===== config.mk =====
export PLATFORM = ihp-sg13g2
export DESIGN_NAME = counter_arbiter
export DESIGN_NICKNAME = d
export VERILOG_FILES = /design/src/rtl/counter_arbiter.sv
export SDC_FILE = /design/constraint.sdc
export NUM_CORES = 1
export LEC_CHECK = 0
export BUFFER_PORTS_ARGS = -buffer_cell sg13g2_buf_4
export CAP_MARGIN = 30
export CORE_AREA = 22 22 85 88
export CTS_BUF_LIST = sg13g2_buf_2
export CTS_CLUSTER_SIZE = 5
export DETAILED_ROUTE_END_ITERATION = 6
export DIE_AREA = 0 0 107 110
export PLACE_DENSITY = 0.53
export SETUP_SLACK_MARGIN = 0.05
export SLEW_MARGIN = 30
export SYNTH_ARGS = -nofsm -noshare
export SYNTH_HDL_FRONTEND = slang
export SYNTH_SLANG_ARGS = --single-unit
export TNS_END_PERCENT = 50

===== constraint.sdc =====
create_clock -name clk -period 0.92 [get_ports clk]
set_input_delay 0.092 -clock clk [delete_from_list [all_inputs] [get_ports clk]]
set_output_delay 0.092 -clock clk [all_outputs]
set_load 0.1 [all_outputs]

===== src/rtl/counter_arbiter.sv =====
// counter_arbiter: round-robin arbiter that sequences two requesters'
// commands (increment / load / clear) onto an external 3-bit counter.
// Each accepted command drives one registered strobe. One cycle later the
// winner gets a done pulse, and the counter value then reflects the command.
// An increment at cnt==7 is refused: no strobe is driven, and done and err
// pulse together on the next cycle.
module counter_arbiter (
   input  logic       clk,
   input  logic       rst,
   input  logic       req0,
   input  logic       req1,
   input  logic [1:0] op0,
   input  logic [1:0] op1,
   input  logic [2:0] val0,
   input  logic [2:0] val1,
   input  logic [2:0] cnt,
   output logic       cnt_rst,
   output logic       cnt_ld,
   output logic       cnt_inc,
   output logic [2:0] cnt_data,
   output logic       done0,
   output logic       done1,
   output logic       err0,
   output logic       err1
);

   // state | meaning
   // INIT  | post-reset cycle: counter clear strobe high, requests ignored
   // IDLE  | arbitrate; accept at most one command per visit
   // ISSUE | the accepted command's strobe is high (none for no-op)
   // WAIT  | counter shows the result; winner's done (and err) pulse
   typedef enum logic [1:0] {
      ST_INIT  = 2'd0,
      ST_IDLE  = 2'd1,
      ST_ISSUE = 2'd2,
      ST_WAIT  = 2'd3
   } state_t;

   localparam logic [1:0] OP_INC = 2'b01;
   localparam logic [1:0] OP_LD  = 2'b10;
   localparam logic [1:0] OP_CLR = 2'b11;

   state_t     state_q, state_d;
   logic       ptr_q, ptr_d;
   logic       win_q, win_d;
   logic       cnt_rst_q, cnt_rst_d;
   logic       cnt_ld_q, cnt_ld_d;
   logic       cnt_inc_q, cnt_inc_d;
   logic [2:0] cnt_data_q, cnt_data_d;
   logic       done0_q, done0_d;
   logic       done1_q, done1_d;
   logic       err0_q, err0_d;
   logic       err1_q, err1_d;

   logic       any_req;
   logic       win;
   logic [1:0] sel_op;
   logic [2:0] sel_val;

   // Round-robin pick: a lone requester wins; a tie goes to the one not at ptr
   always_comb begin
      any_req = req0 | req1;
      if (req0 && req1) begin
         win = ~ptr_q;
      end else begin
         win = req1;
      end
      sel_op  = win ? op1 : op0;
      sel_val = win ? val1 : val0;
   end

   // Next state and next registered outputs
   always_comb begin
      state_d    = state_q;
      ptr_d      = ptr_q;
      win_d      = win_q;
      cnt_rst_d  = 1'b0;
      cnt_ld_d   = 1'b0;
      cnt_inc_d  = 1'b0;
      cnt_data_d = cnt_data_q;
      done0_d    = 1'b0;
      done1_d    = 1'b0;
      err0_d     = 1'b0;
      err1_d     = 1'b0;
      case (state_q)
         ST_INIT: begin
            state_d = ST_IDLE;
         end
         ST_IDLE: begin
            if (any_req) begin
               ptr_d = win;
               win_d = win;
               if (sel_op == OP_INC && cnt == 3'd7) begin
                  // Refused increment: skip ISSUE so the counter never wraps
                  state_d = ST_WAIT;
                  done0_d = ~win;
                  done1_d = win;
                  err0_d  = ~win;
                  err1_d  = win;
               end else begin
                  state_d = ST_ISSUE;
                  case (sel_op)
                     OP_INC: cnt_inc_d = 1'b1;
                     OP_LD: begin
                        cnt_ld_d   = 1'b1;
                        cnt_data_d = sel_val;
                     end
                     OP_CLR:  cnt_rst_d = 1'b1;
                     default: ;
                  endcase
               end
            end
         end
         ST_ISSUE: begin
            state_d = ST_WAIT;
            done0_d = ~win_q;
            done1_d = win_q;
         end
         ST_WAIT: begin
            state_d = ST_IDLE;
         end
         default: begin
            state_d = ST_INIT;
         end
      endcase
   end

   // State and output registers; reset parks in INIT with the clear strobe up
   always_ff @(posedge clk or negedge rst) begin
      if (!rst) begin
         state_q    <= ST_INIT;
         ptr_q      <= 1'b1;
         win_q      <= 1'b0;
         cnt_rst_q  <= 1'b1;
         cnt_ld_q   <= 1'b0;
         cnt_inc_q  <= 1'b0;
         cnt_data_q <= 3'd0;
         done0_q    <= 1'b0;
         done1_q    <= 1'b0;
         err0_q     <= 1'b0;
         err1_q     <= 1'b0;
      end else begin
         state_q    <= state_d;
         ptr_q      <= ptr_d;
         win_q      <= win_d;
         cnt_rst_q  <= cnt_rst_d;
         cnt_ld_q   <= cnt_ld_d;
         cnt_inc_q  <= cnt_inc_d;
         cnt_data_q <= cnt_data_d;
         done0_q    <= done0_d;
         done1_q    <= done1_d;
         err0_q     <= err0_d;
         err1_q     <= err1_d;
      end
   end

   assign cnt_rst  = cnt_rst_q;
   assign cnt_ld   = cnt_ld_q;
   assign cnt_inc  = cnt_inc_q;
   assign cnt_data = cnt_data_q;
   assign done0    = done0_q;
   assign done1    = done1_q;
   assign err0     = err0_q;
   assign err1     = err1_q;

endmodule


### After elaboration in Yosys (flattened, before gate mapping)

Cells that the tools add are included.

| word-level totals | value |
|---|---|
| bits in registers | 14 |
| output and inout port bits | 10 |

| cells by class | value |
|---|---|
| eq/ne operators | 8 |
| multiplexer cells | 26 |
| bitwise logic cells | 5 |
| reductions and logical operators | 6 |

Operator list:

| operator | count |
|---|---|
| 1-bit two-way mux | 20 |
| 2-bit equality test (second input constant) | 4 |
| 2-bit one-hot mux with 3 select lines | 1 |
| 2-bit by 1-bit equality test with 1-bit output (second input constant) | 2 |
| 2-bit two-way mux | 2 |
| 1-bit NOT | 4 |
| 1-bit one-hot mux with 2 select lines | 2 |
| 4-bit AND reduction | 1 |
| 3-bit equality test (second input constant) | 1 |
| 3-bit two-way mux | 1 |
| 1-bit logical AND | 2 |
| 2-bit zero test | 1 |
| 2-bit != test (second input constant) | 1 |
| 2-bit AND reduction | 1 |
| 2-bit OR reduction | 1 |
| 1-bit OR | 1 |

### Logic depth before layout (Yosys ltp)

Gate-level depths: netlist of the first run.

| depth | value |
|---|---|
| depth in word-level cells | 8 |
| depth in mapped cells | 5 |
| depth with buffers taken out | 4 |

### Worst setup path before layout of the first run

Ideal clock, no wire load.

| timing | value |
|---|---|
| path kind | reg-to-reg |
| start point | reg ptr_q |
| end point | reg cnt_data_q[0], in the netlist cnt_data[0] |
| arrival | 0.788 ns |
| required time | 0.794 ns |
| setup slack | 0.006 ns |
| cell stages (with the launch flop) | 5 |
| clock period less this slack | 0.914 ns |
| cell sequence | dfrbpq_1 nand2b_2 and4_1 o21ai_1 mux2_1 |

| on the way | value |
|---|---|
| longest elaborated chain between the ends | 7 |
| elaborated cells on any way between the ends | 9 |

RTL lines:

| element | RTL line | source |
|---|---|---|
| from (decl) | 44 | `logic ptr_q, ptr_d;` |
| from (signal assigned) | 144 | `ptr_q <= ptr_d;` |
| 1-bit NOT (*) | 64 | `win = ~ptr_q;` |
| 1-bit two-way mux (*) | 63 | `if (req0 && req1) begin` |
| 2-bit two-way mux | 68 | `sel_op = win ? op1 : op0;` |
| 2-bit by 1-bit equality test with 1-bit output | 93 | `if (sel_op == OP_INC && cnt == 3'd7) begin` |
| 1-bit logical AND | 93 |  |
| 1-bit NOT (no line) | n/a |  |
| 4-bit AND reduction (no line) | n/a |  |
| to (signal assigned) | 149 | `cnt_data_q <= cnt_data_d;` |
| to (decl) | 49 | `logic [2:0] cnt_data_q, cnt_data_d;` |

Every way passes the cells marked *; elsewhere a longest branch is shown, timed or not.
A chain may end at the register's enable or synchronous reset.

### Worst setup path in the final report of the first run

| timing | value |
|---|---|
| start point | reg ptr_q |
| end point | reg cnt_data_q[2], in the netlist cnt_data[2] |

Same word-level chain as after synthesis.

==> results of run 1 <==
-- kinds of logic (layout without fill, tap and decap cells) --
logic type | Yosys count | in the layout | share of synthesized area [%]
AOI/OAI and AO/OA | 11 | 11 | 8.77
DFF | 14 | 14 | 57.2
and+or+nand+nor | 22 | 22 | 19.1
muxes | 7 | 7 | 10.6
buffers and inverters | 8 | 45 | 4.39
-- stage by stage --
stage	TNS, ps	hold slack, ps
2_1_floorplan	0	189
3_3_place_gp	0	282
3_5_place_dp	0	286
4_1_cts	0	96.3
5_1_grt	-144	87.5
6_report	0	94.2
-- sequential cells by signal, summed over array words and instances (netlist names) --
signal and count:
err0 1, state_q 2, cnt_ld 1, cnt_data 3, ptr_q 1, err1 1, cnt_inc 1, done1 1
win_q 1, done0 1, cnt_rst 1
-- worst max-delay path: cells and delay by family (launching register included) --
kind / cells / cell delay, ps
AOI/OAI and AO/OA: 1 / 90
buffers and inverters: 1 / 130
DFF: 1 / 200
muxes: 1 / 160
and+or+nand+nor: 2 / 220
-- cells in the mapped netlist --
library cell and number:
o21ai_1 8, nand3_1 2, nand2b_1 6, or2_1 2, a21oi_1 2, nor2b_1 1
nor2_1 2, and4_1 1, nor4_2 1, and2_1 1, nand2_1 1, and3_1 2
buf_4 1, nor3_1 1, nand3b_1 1, nand2b_2 1, mux2_1 7, dfrbpq_1 14
inv_1 7, a21oi_2 1
-- final timing paths --
path                                                 to  slack (ps)  depth (start not counted)         startpoint
worst min register to register        win_q$_DFFE_PN0P_         320                          2  win_q$_DFFE_PN0P_
min in group asynchronous               done0$_DFF_PN0_         110                          1                rst
worst max-delay path            cnt_data[2]$_DFFE_PN0P_          10                          5  ptr_q$_DFFE_PN1P_
max in group asynchronous             cnt_inc$_DFF_PN0_         580                          2                rst
worst min-delay path                     err1$_DFF_PN0_          90                          3             op1[0]
worst max register to register  cnt_data[2]$_DFFE_PN0P_          10                          5  ptr_q$_DFFE_PN1P_
-- power groups by stage --
stage	Sequential [mW]	Combinational, mW	Clock [mW]
CTS	1.13	0.874	0.179
global placement	1.15	0.852	0
finish	1.13	0.881	0.175
global route	1.14	0.938	0.199
floorplan	1.47	0.277	0
detailed placement	1.15	0.855	0
-- cell type report --
class | instances | area (sq um) | share of cell area [%]
Inverter | 7 | 38.1 | 2.29
Multi-Input combinational cell | 40 | 468 | 28.1
Timing Repair Buffer | 35 | 445 | 26.7
Sequential cell | 14 | 686 | 41.2
Clock buffer | 3 | 27.2 | 1.64
-- per-layer routing --
layer / GRT usage (%) / wire, um / vias to the layer above
Metal1: - / - / 295
Metal2: 7.03 / 1300 / 233
Metal3: 5.10 / 1120 / 4
Metal4: 0 / 7 / 0
Metal5: 0 / 0 / -
-- timing repair --
| item | in CTS | in global routing |
|---|---|---|
| pin swaps | 2 | 2 |
| resized for setup | 1 | 1 |
| setup buffers | 3 | 1 |
| endpoints found under the setup margin | 6 | 9 |
==> flow_metrics.tcl, run 1 <==
set metrics [dict create \
    power-per-cell-area_mw_per_mm2 1320 \
    die_w_um 107 \
    report.power.total_mw 2.19 \
    synthDominantCellAreaShare_pct 57.2 \
    floorplan.die_area_sq_mm 0.0118 \
    yosysSeqAreaShare_pct 57.2 \
    gp_routability_congestion 0.496 \
    placedCellCount 92 \
    die_span_in_y_um 110 \
    finalNonFillerCells 99 \
    max_freq_mhz 1100 \
    final_hold_viol_count 0 \
    instance_area_at_placement_sq_mm 0.00160 \
    yosys_register_bits 14 \
    syn_area_sq_mm 0.00120 \
    critical-path-slowest-cell "dfrbpq_1" \
    vias_in_the_first_global_route 587 \
    grt_first_pass_wirelength_um 3720 \
    yosys_warnings 1 \
    synth.largest_area_cell "dfrbpq_1" \
    result_of_the_run "finished clean" \
    final_cell_mix "26 x buf_4, 14 x dfrbpq_1, 8 x o21ai_1, 8 x buf_1" \
    clock_tree_skew_after_final_layout_ps 7.48 \
    boundaryPins 27 \
    critical_path.max_stage_delay_ps 200 \
    vdd.ir_drop.worst_mv 2.87 \
    pwr-share-seq_pct 51.8 \
    final_layout_net_count 118 \
    placeableCoreArea_sq_mm 0.00404 \
    clock-root-buffer "buf_2" \
    finalWorstSetupSlack_ps 14.5 \
    layout_cell_share_with_drive_strength_beyond_1_pct 35.4 \
    antenna_found_initial 0 \
    timing.critical_path.cells "nand2b_2, and4_1, o21ai_1, buf_2, mux2_1" \
    route.detailed.drc 0 \
    critical_path_arrival_ps 960 \
    finalWirelength_um 2430 \
    cts-root-to-sink-buffers 2 \
    type_of_the_worst_setup_path "reg -> reg" \
    synthesis.area_per_instance_sq_um 19.3 \
    synth_cell_types 20 \
    slew_viol_final 0 \
    fin_area_sq_mm 0.00166 \
    syn-num-nets 79 \
    cp-end-kind "flip-flop" \
    drv.max_cap_violation_count 0 \
    grt.total_usage_pct 2.98 \
    crit_fanout 4 \
    period_needed_ps 905 \
    worst-slew-pin-transition_ps 168 \
    drt_pass1_iterations 4 \
    cts-buffers-inserted 3 \
    cts_hold_buffers_added 0 \
    grt_start_max_net_pins 9 \
    routed_length_per_placed_instance_um 24.5 \
    internal_power_mw 1.46 \
    detail_route.iter0.violations 17 \
    start_util_pct 29.7 \
    drtAntennaViolNets 0 \
    slew_headroom_pct 93.3 \
    tap_cells 0 \
    pre_cts_ws_ps 13.1 \
    path_clk_slew_ps 80 \
    pwr-share-comb_pct 40.2 \
    dr_total_vias 532 \
    worst-endpoint-required_ps 980 \
    crit_path_start_kind "flip-flop" \
    largest_cells_by_area_after_synthesis "dfrbpq_1 57%, mux2_1 11%, o21ai_1 6.1%" \
    power_frac_clock_pct 8.0 \
    setup_viol_count_final 0 \
    overflow 0 \
    antenna_cells 0 \
    setup_repair_after_global_routing_missed_its_margin "true" \
    hold_path_class "in -> reg" \
    post_synth_inst_count 62 \
    std_cell_rows 17 \
    static_leakage_nw 160 \
    clkLatencyLatePin_ps 170 \
    nFillCells 254 \
    utilization_pct 41.2 \
    placement.io_buffers 26 \
    detailed_place_hpwl_um 2080 \
    tritoncts_clock_tree "done" \
    flow.area_growth_from_synthesis_pct 38.7 \
    power.switching_uw 729 \
    post-route-period-util_pct 98.4 \
    layout_commonest_cell "buf_4" \
    clock-sinks 14 \
    number_of_h_tree_branching_levels 1 \
    power.share.switching_pct 33.3 \
    drv_fanout 0 \
    route.detailed.vias_per_inst 5.37 \
]
(Power assumes the default switching activity.)
==> run 2: changes to the inputs <==
Settings changed: GPL_TIMING_DRIVEN set to 0.
==> run 2 against run 1 <==
Global-route usage is 0.072 points higher. Flip-flop and latch count unchanged. Combinational power fell by 0.6%. Non-clock buffer count is 2 lower. Clock power about the same. Via count is 2.6% lower. Sequential share of layout area fell by 0.18 points. First-iteration DRC count is 12% higher. Final area is 0.44% higher. Utilization increased by 0.18 points. Setup slack better by 11 ps.
==> flow_metrics.tcl, run 2 (same netlist as run 1, synthesis figures left out) <==
set metrics [dict create \
    drv.max_cap_violation_count 0 \
    worst-slew-pin-transition_ps 226 \
    dr_total_vias 518 \
    vias_in_the_first_global_route 543 \
    cts-root-to-sink-buffers 2 \
    final_cell_mix "26 x buf_4, 14 x dfrbpq_1, 8 x o21ai_1" \
    hold_path_class "in -> reg" \
    critical_path_depth 5 \
    timing.reg2reg.worst_path_depth 5 \
    drt_pass1_iterations 4 \
    cts-buffers-inserted 3 \
    std_cell_rows 17 \
    result_of_the_run "finished clean" \
    final_layout_net_count 116 \
    path_clk_slew_ps 70 \
    timing.reg2reg.setup_slack_ps 30 \
    routed-wl-metal3_um 1020 \
    route.detailed.vias_per_inst 5.34 \
    clock-sinks 14 \
    layout_cell_share_with_drive_strength_beyond_1_pct 38.1 \
    number_of_h_tree_branching_levels 1 \
    instance_area_at_placement_sq_mm 0.00159 \
    grt.total_usage_pct 3.06 \
    boundaryPins 27 \
    placeableCoreArea_sq_mm 0.00404 \
    area_occupied_by_multi_input_gates_sq_um 474 \
    layout_commonest_cell "buf_4" \
    clkLatencyLatePin_ps 170 \
    cp_top_family "simple AND/OR/NAND/NOR gates" \
    grt_start_max_net_pins 9 \
    antenna_found_initial 0 \
    clock_tree_skew_after_final_layout_ps 2.60 \
    crit_path_start_kind "flip-flop" \
    route.detailed.drc 0 \
    worst-endpoint-required_ps 990 \
    nFillCells 269 \
    flow.area_growth_from_synthesis_pct 39.3 \
    pre_cts_ws_ps -80.4 \
    antenna_cells 0 \
    critical_path.max_stage_delay_ps 190 \
    fin_area_sq_mm 0.00167 \
    cp-end-kind "flip-flop" \
    power-per-cell-area_mw_per_mm2 1310 \
    period_needed_ps 895 \
    number_of_flip_flops_in_the_largest_register 3 \
    setup_viol_count_final 0 \
    tap_cells 0 \
    max_freq_mhz 1120 \
    detail_route.wirelength.metal2_um 1380 \
    setup_repair_after_global_routing_missed_its_margin "true" \
    finalWorstSetupSlack_ps 25.5 \
    hold_depth 3 \
    critical_path_arrival_ps 960 \
    detailed_place_hpwl_um 2010 \
    start_util_pct 29.7 \
    placement.io_buffers 26 \
    tritoncts_clock_tree "done" \
    finalWirelength_um 2400 \
    detail_route.iter0.violations 19 \
    timing.critical_path.cells "nand2b_2, and4_1, o21ai_1, buf_2, mux2_1" \
    detailroute.wirelength.metal4_um 7 \
    slew_viol_final 0 \
    gp_routability_congestion 0.495 \
    drv_fanout 0 \
    critical-path-slowest-cell "dfrbpq_1" \
    post-route-period-util_pct 97.2 \
    overflow 0 \
    clock-root-buffer "buf_2" \
    type_of_the_worst_setup_path "reg -> reg" \
    grt_first_pass_wirelength_um 3700 \
    crit_fanout 5 \
    static_leakage_nw 157 \
    slew_headroom_pct 91.0 \
    seqCellArea_sq_um 686 \
    die_span_in_y_um 110 \
    vdd.ir_drop.worst_mv 9.04 \
    final_hold_viol_count 0 \
    drtAntennaViolNets 0 \
    die_w_um 107 \
    worstPathBufferInverterCount 1 \
    routed_length_per_placed_instance_um 24.7 \
    floorplan.die_area_sq_mm 0.0118 \
]
## run 2: final timing paths
check                             startpoint                 endpoint
hold / removal                        cnt[1]           err0$_DFF_PN0_
max in group asynchronous                rst   state_q[1]$_DFFE_PN0P_
hold reg to reg            win_q$_DFFE_PN0P_        win_q$_DFFE_PN0P_
setup / recovery           ptr_q$_DFFE_PN1P_  cnt_data[2]$_DFFE_PN0P_
min in group asynchronous                rst         cnt_ld$_DFF_PN0_
setup reg to reg           ptr_q$_DFFE_PN1P_  cnt_data[2]$_DFFE_PN0P_
## run 2: worst min-delay path, cell delays in order
cell and delay (ps):
buf_4 60, nand3_1 40, nor4_2 40
## run 2: power breakdown
part / total, mW / switching [mW] / internal (mW)
sequential: 1.13 / 0.0587 / 1.07
clock: 0.178 / 0.112 / 0.0656
combinational: 0.876 / 0.558 / 0.318
total: 2.18 / 0.729 / 1.45
## run 2: metal layers
metal	track usage, %	share of wire (%)
Metal3	4.55	42
Metal5	0	0
Metal2	8.05	57
Metal4	0	0.29
## run 2: area by class of cell
type / count / area share [%]
sequential: 14 / 41.0
multi-input combinational: 40 / 28.3
timing repair buffer: 32 / 25.3
inverter: 7 / 2.28
clock buffer: 3 / 1.63
buffer: 1 / 1.41
## run 2: per-stage QoR
stage          utilization, %  cells  total power [mW]  TNS [ps]  hold slack (ps)
2_1_floorplan               -     62              1.75         0              189
5_1_grt                  41.4     97              2.28      -205             74.6
6_report                 41.4     97              2.18         0             88.0
3_5_place_dp             39.4     90              1.99      -234              278
4_1_cts                  41.0     96              2.19         0             87.2
3_3_place_gp             39.0     88              1.99      -265              280
## run 2: what timing repair did
item                       CTS  global route
setup buffers                3             1
hold buffers                 0             0
pin swaps                    4             7
resized for setup            2             2
setup endpoints to repair    8             8
==> run 3: changes to the inputs <==
Settings changed: CELL_PAD_IN_SITES_DETAIL_PLACEMENT set to 1, CELL_PAD_IN_SITES_GLOBAL_PLACEMENT set to 1, PLACE_DENSITY 0.53 to 0.65, SLEW_MARGIN 30 to 20.
==> run 3 against run 2 <==
The flow now finishes with violations (setup timing). Critical endpoint is now cnt_rst$_DFF_PN1_. Sequential power about the same. Routed wire length up 5.0%. First-iteration DRC count up 5.3%. Combinational power up 2%.
==> flow_metrics.tcl, run 3 (same netlist as run 1, synthesis figures left out) <==
set metrics [dict create \
    path_clk_slew_ps 80 \
    std_cell_rows 17 \
    timing.reg2reg.setup_slack_ps -3 \
    critical_path_arrival_ps 990 \
    finalNonFillerCells 99 \
    fin_area_sq_mm 0.00169 \
    tap_cells 0 \
    static_leakage_nw 149 \
    clock-root-buffer "buf_2" \
    layout_commonest_cell "buf_4" \
    result_of_the_run "finished, violations left" \
    detailroute.wirelength.metal4_um 0 \
    finalWirelength_um 2520 \
    routed-wl-metal3_um 1130 \
    worst-endpoint-required_ps 990 \
    clock_tree_skew_after_final_layout_ps 2.79 \
    period_needed_ps 923 \
    worstPathBufferInverterCount 2 \
    layout_cell_share_with_drive_strength_beyond_1_pct 37.4 \
    dr_total_vias 533 \
    grt_first_pass_wirelength_um 3840 \
    drtAntennaViolNets 0 \
    number_of_flip_flops_in_the_largest_register 3 \
    max_freq_mhz 1080 \
    gp_routability_congestion 0.505 \
    number_of_h_tree_branching_levels 1 \
    hold_path_class "in -> reg" \
    placeableCoreArea_sq_mm 0.00404 \
    overflow 0 \
    route.detailed.vias_per_inst 5.38 \
    clock-sinks 14 \
    final_cell_mix "26 x buf_4, 14 x dfrbpq_1, 8 x o21ai_1" \
    tritoncts_clock_tree "done" \
    setup_viol_count_final 1 \
    detailed_place_hpwl_um 2060 \
    flow.area_growth_from_synthesis_pct 40.5 \
    finalWorstSetupSlack_ps -3.16 \
    critical_path.max_stage_delay_ps 200 \
    cts-root-to-sink-buffers 2 \
    slew_viol_final 0 \
    violations "setup timing" \
    critical_path.startpoint "ptr_q$_DFFE_PN1P_" \
    drv.max_cap_violation_count 0 \
    antenna_cells 0 \
    report.power.total_mw 2.21 \
    vias_in_the_first_global_route 639 \
    floorplan.die_area_sq_mm 0.0118 \
    placedCellCount 90 \
    type_of_the_worst_setup_path "reg -> reg" \
    detail_route.iter0.violations 20 \
    critical_path_depth 6 \
    placement.io_buffers 26 \
    grt_start_max_net_pins 9 \
    die_span_in_y_um 110 \
    critical-path-slowest-cell "dfrbpq_1" \
    worst-slew-pin-transition_ps 234 \
    crit_fanout 5 \
    start_util_pct 29.7 \
    clkLatencyLatePin_ps 180 \
    rr_endpoint "cnt_rst$_DFF_PN1_" \
    routed_length_per_placed_instance_um 25.5 \
    boundaryPins 27 \
    instance_area_at_placement_sq_mm 0.00159 \
    crit-reg2reg-launch "ptr_q$_DFFE_PN1P_" \
    antenna_found_initial 0 \
    grt.total_usage_pct 3.14 \
    vdd.ir_drop.worst_mv 4.97 \
    drv_fanout 0 \
    die_w_um 107 \
    timing.critical_path.cells "nand2b_2, and2_1, buf_8, mux2_2, buf_1, nand2b_1" \
    pre_cts_ws_ps -109 \
    crit_path_end "cnt_rst$_DFF_PN1_" \
    timing.reg2reg.worst_path_depth 6 \
    utilization_pct 41.7 \
    cts-buffers-inserted 3 \
    cp-end-kind "flip-flop" \
    route.detailed.drc 0 \
    post-route-period-util_pct 100 \
    final_hold_viol_count 0 \
    drt_pass1_iterations 3 \
    setup_repair_after_global_routing_missed_its_margin "true" \
    power-per-cell-area_mw_per_mm2 1310 \
    detail_route.wirelength.metal2_um 1390 \
    crit_path_start_kind "flip-flop" \
    cp_top_family "simple AND/OR/NAND/NOR gates" \
    slew_headroom_pct 90.7 \
    final_layout_net_count 118 \
]
[run 3: cell count changes in the layout (fill, tap and decap cells not counted), sizes merged]
| cell | previous run | this run |
|---|---|---|
| buf | 36 | 38 |
[run 3: what timing repair did]
action                                  4_1_cts  5_1_grt
resized for setup                             2        2
setup buffers                                 6        0
pin swaps                                     3        4
hold buffers                                  0        0
endpoints found under the setup margin        8        8
[run 3: layout make-up]
type                    count  area [sq um]
flip-flops and latches     14           686
repair buffers             34           437
plain buffers               1          23.6
inverters                   7          38.1
clock buffers               3          27.2
fillers                   286          2360
multi-input cells          40           474
[run 3: routing by layer]
layer | track usage [%] | up-vias | share of wire [%]
Metal3 | 5.16 | 0 | 45
Metal4 | 0 | 0 | 0
Metal1 | - | 295 | -
Metal2 | 7.64 | 238 | 55
Metal5 | 0 | - | 0
[run 3: worst min-delay path by stage]
stage                      startpoint                 endpoint  slack (ps)  cells past startpoint
finish                         cnt[1]           err0$_DFF_PN0_          90                      3
global route                   cnt[1]           err0$_DFF_PN0_          70                      3
CTS                            cnt[1]           err0$_DFF_PN0_          80                      3
detailed placement  ptr_q$_DFFE_PN1P_        ptr_q$_DFFE_PN1P_         280                      2
global placement    ptr_q$_DFFE_PN1P_        ptr_q$_DFFE_PN1P_         280                      2
floorplan                         rst  cnt_data[0]$_DFFE_PN0P_         190                      0
[run 3: worst register-to-register path: stages, from the launching register on]
cell and delay [ps]:
dfrbpq_1 200, nand2b_2 100, and2_1 110, buf_8 90, mux2_2 200, buf_1 80
nand2b_1 40
[run 3: per-stage QoR]
stage                     hold WS [ps]  TNS, ps
after floorplan                    189        0
after global placement             279     -330
after detailed placement           282     -352
after CTS                         81.7    -10.3
after global routing              74.3     -251
final                             87.4    -3.16
[run 3: report_power, final]
| group | switching (mW) | total, mW | internal [mW] |
|---|---|---|---|
| logic | 0.567 | 0.896 | 0.328 |
| clock network | 0.118 | 0.184 | 0.0658 |
| registers | 0.0580 | 1.13 | 1.07 |
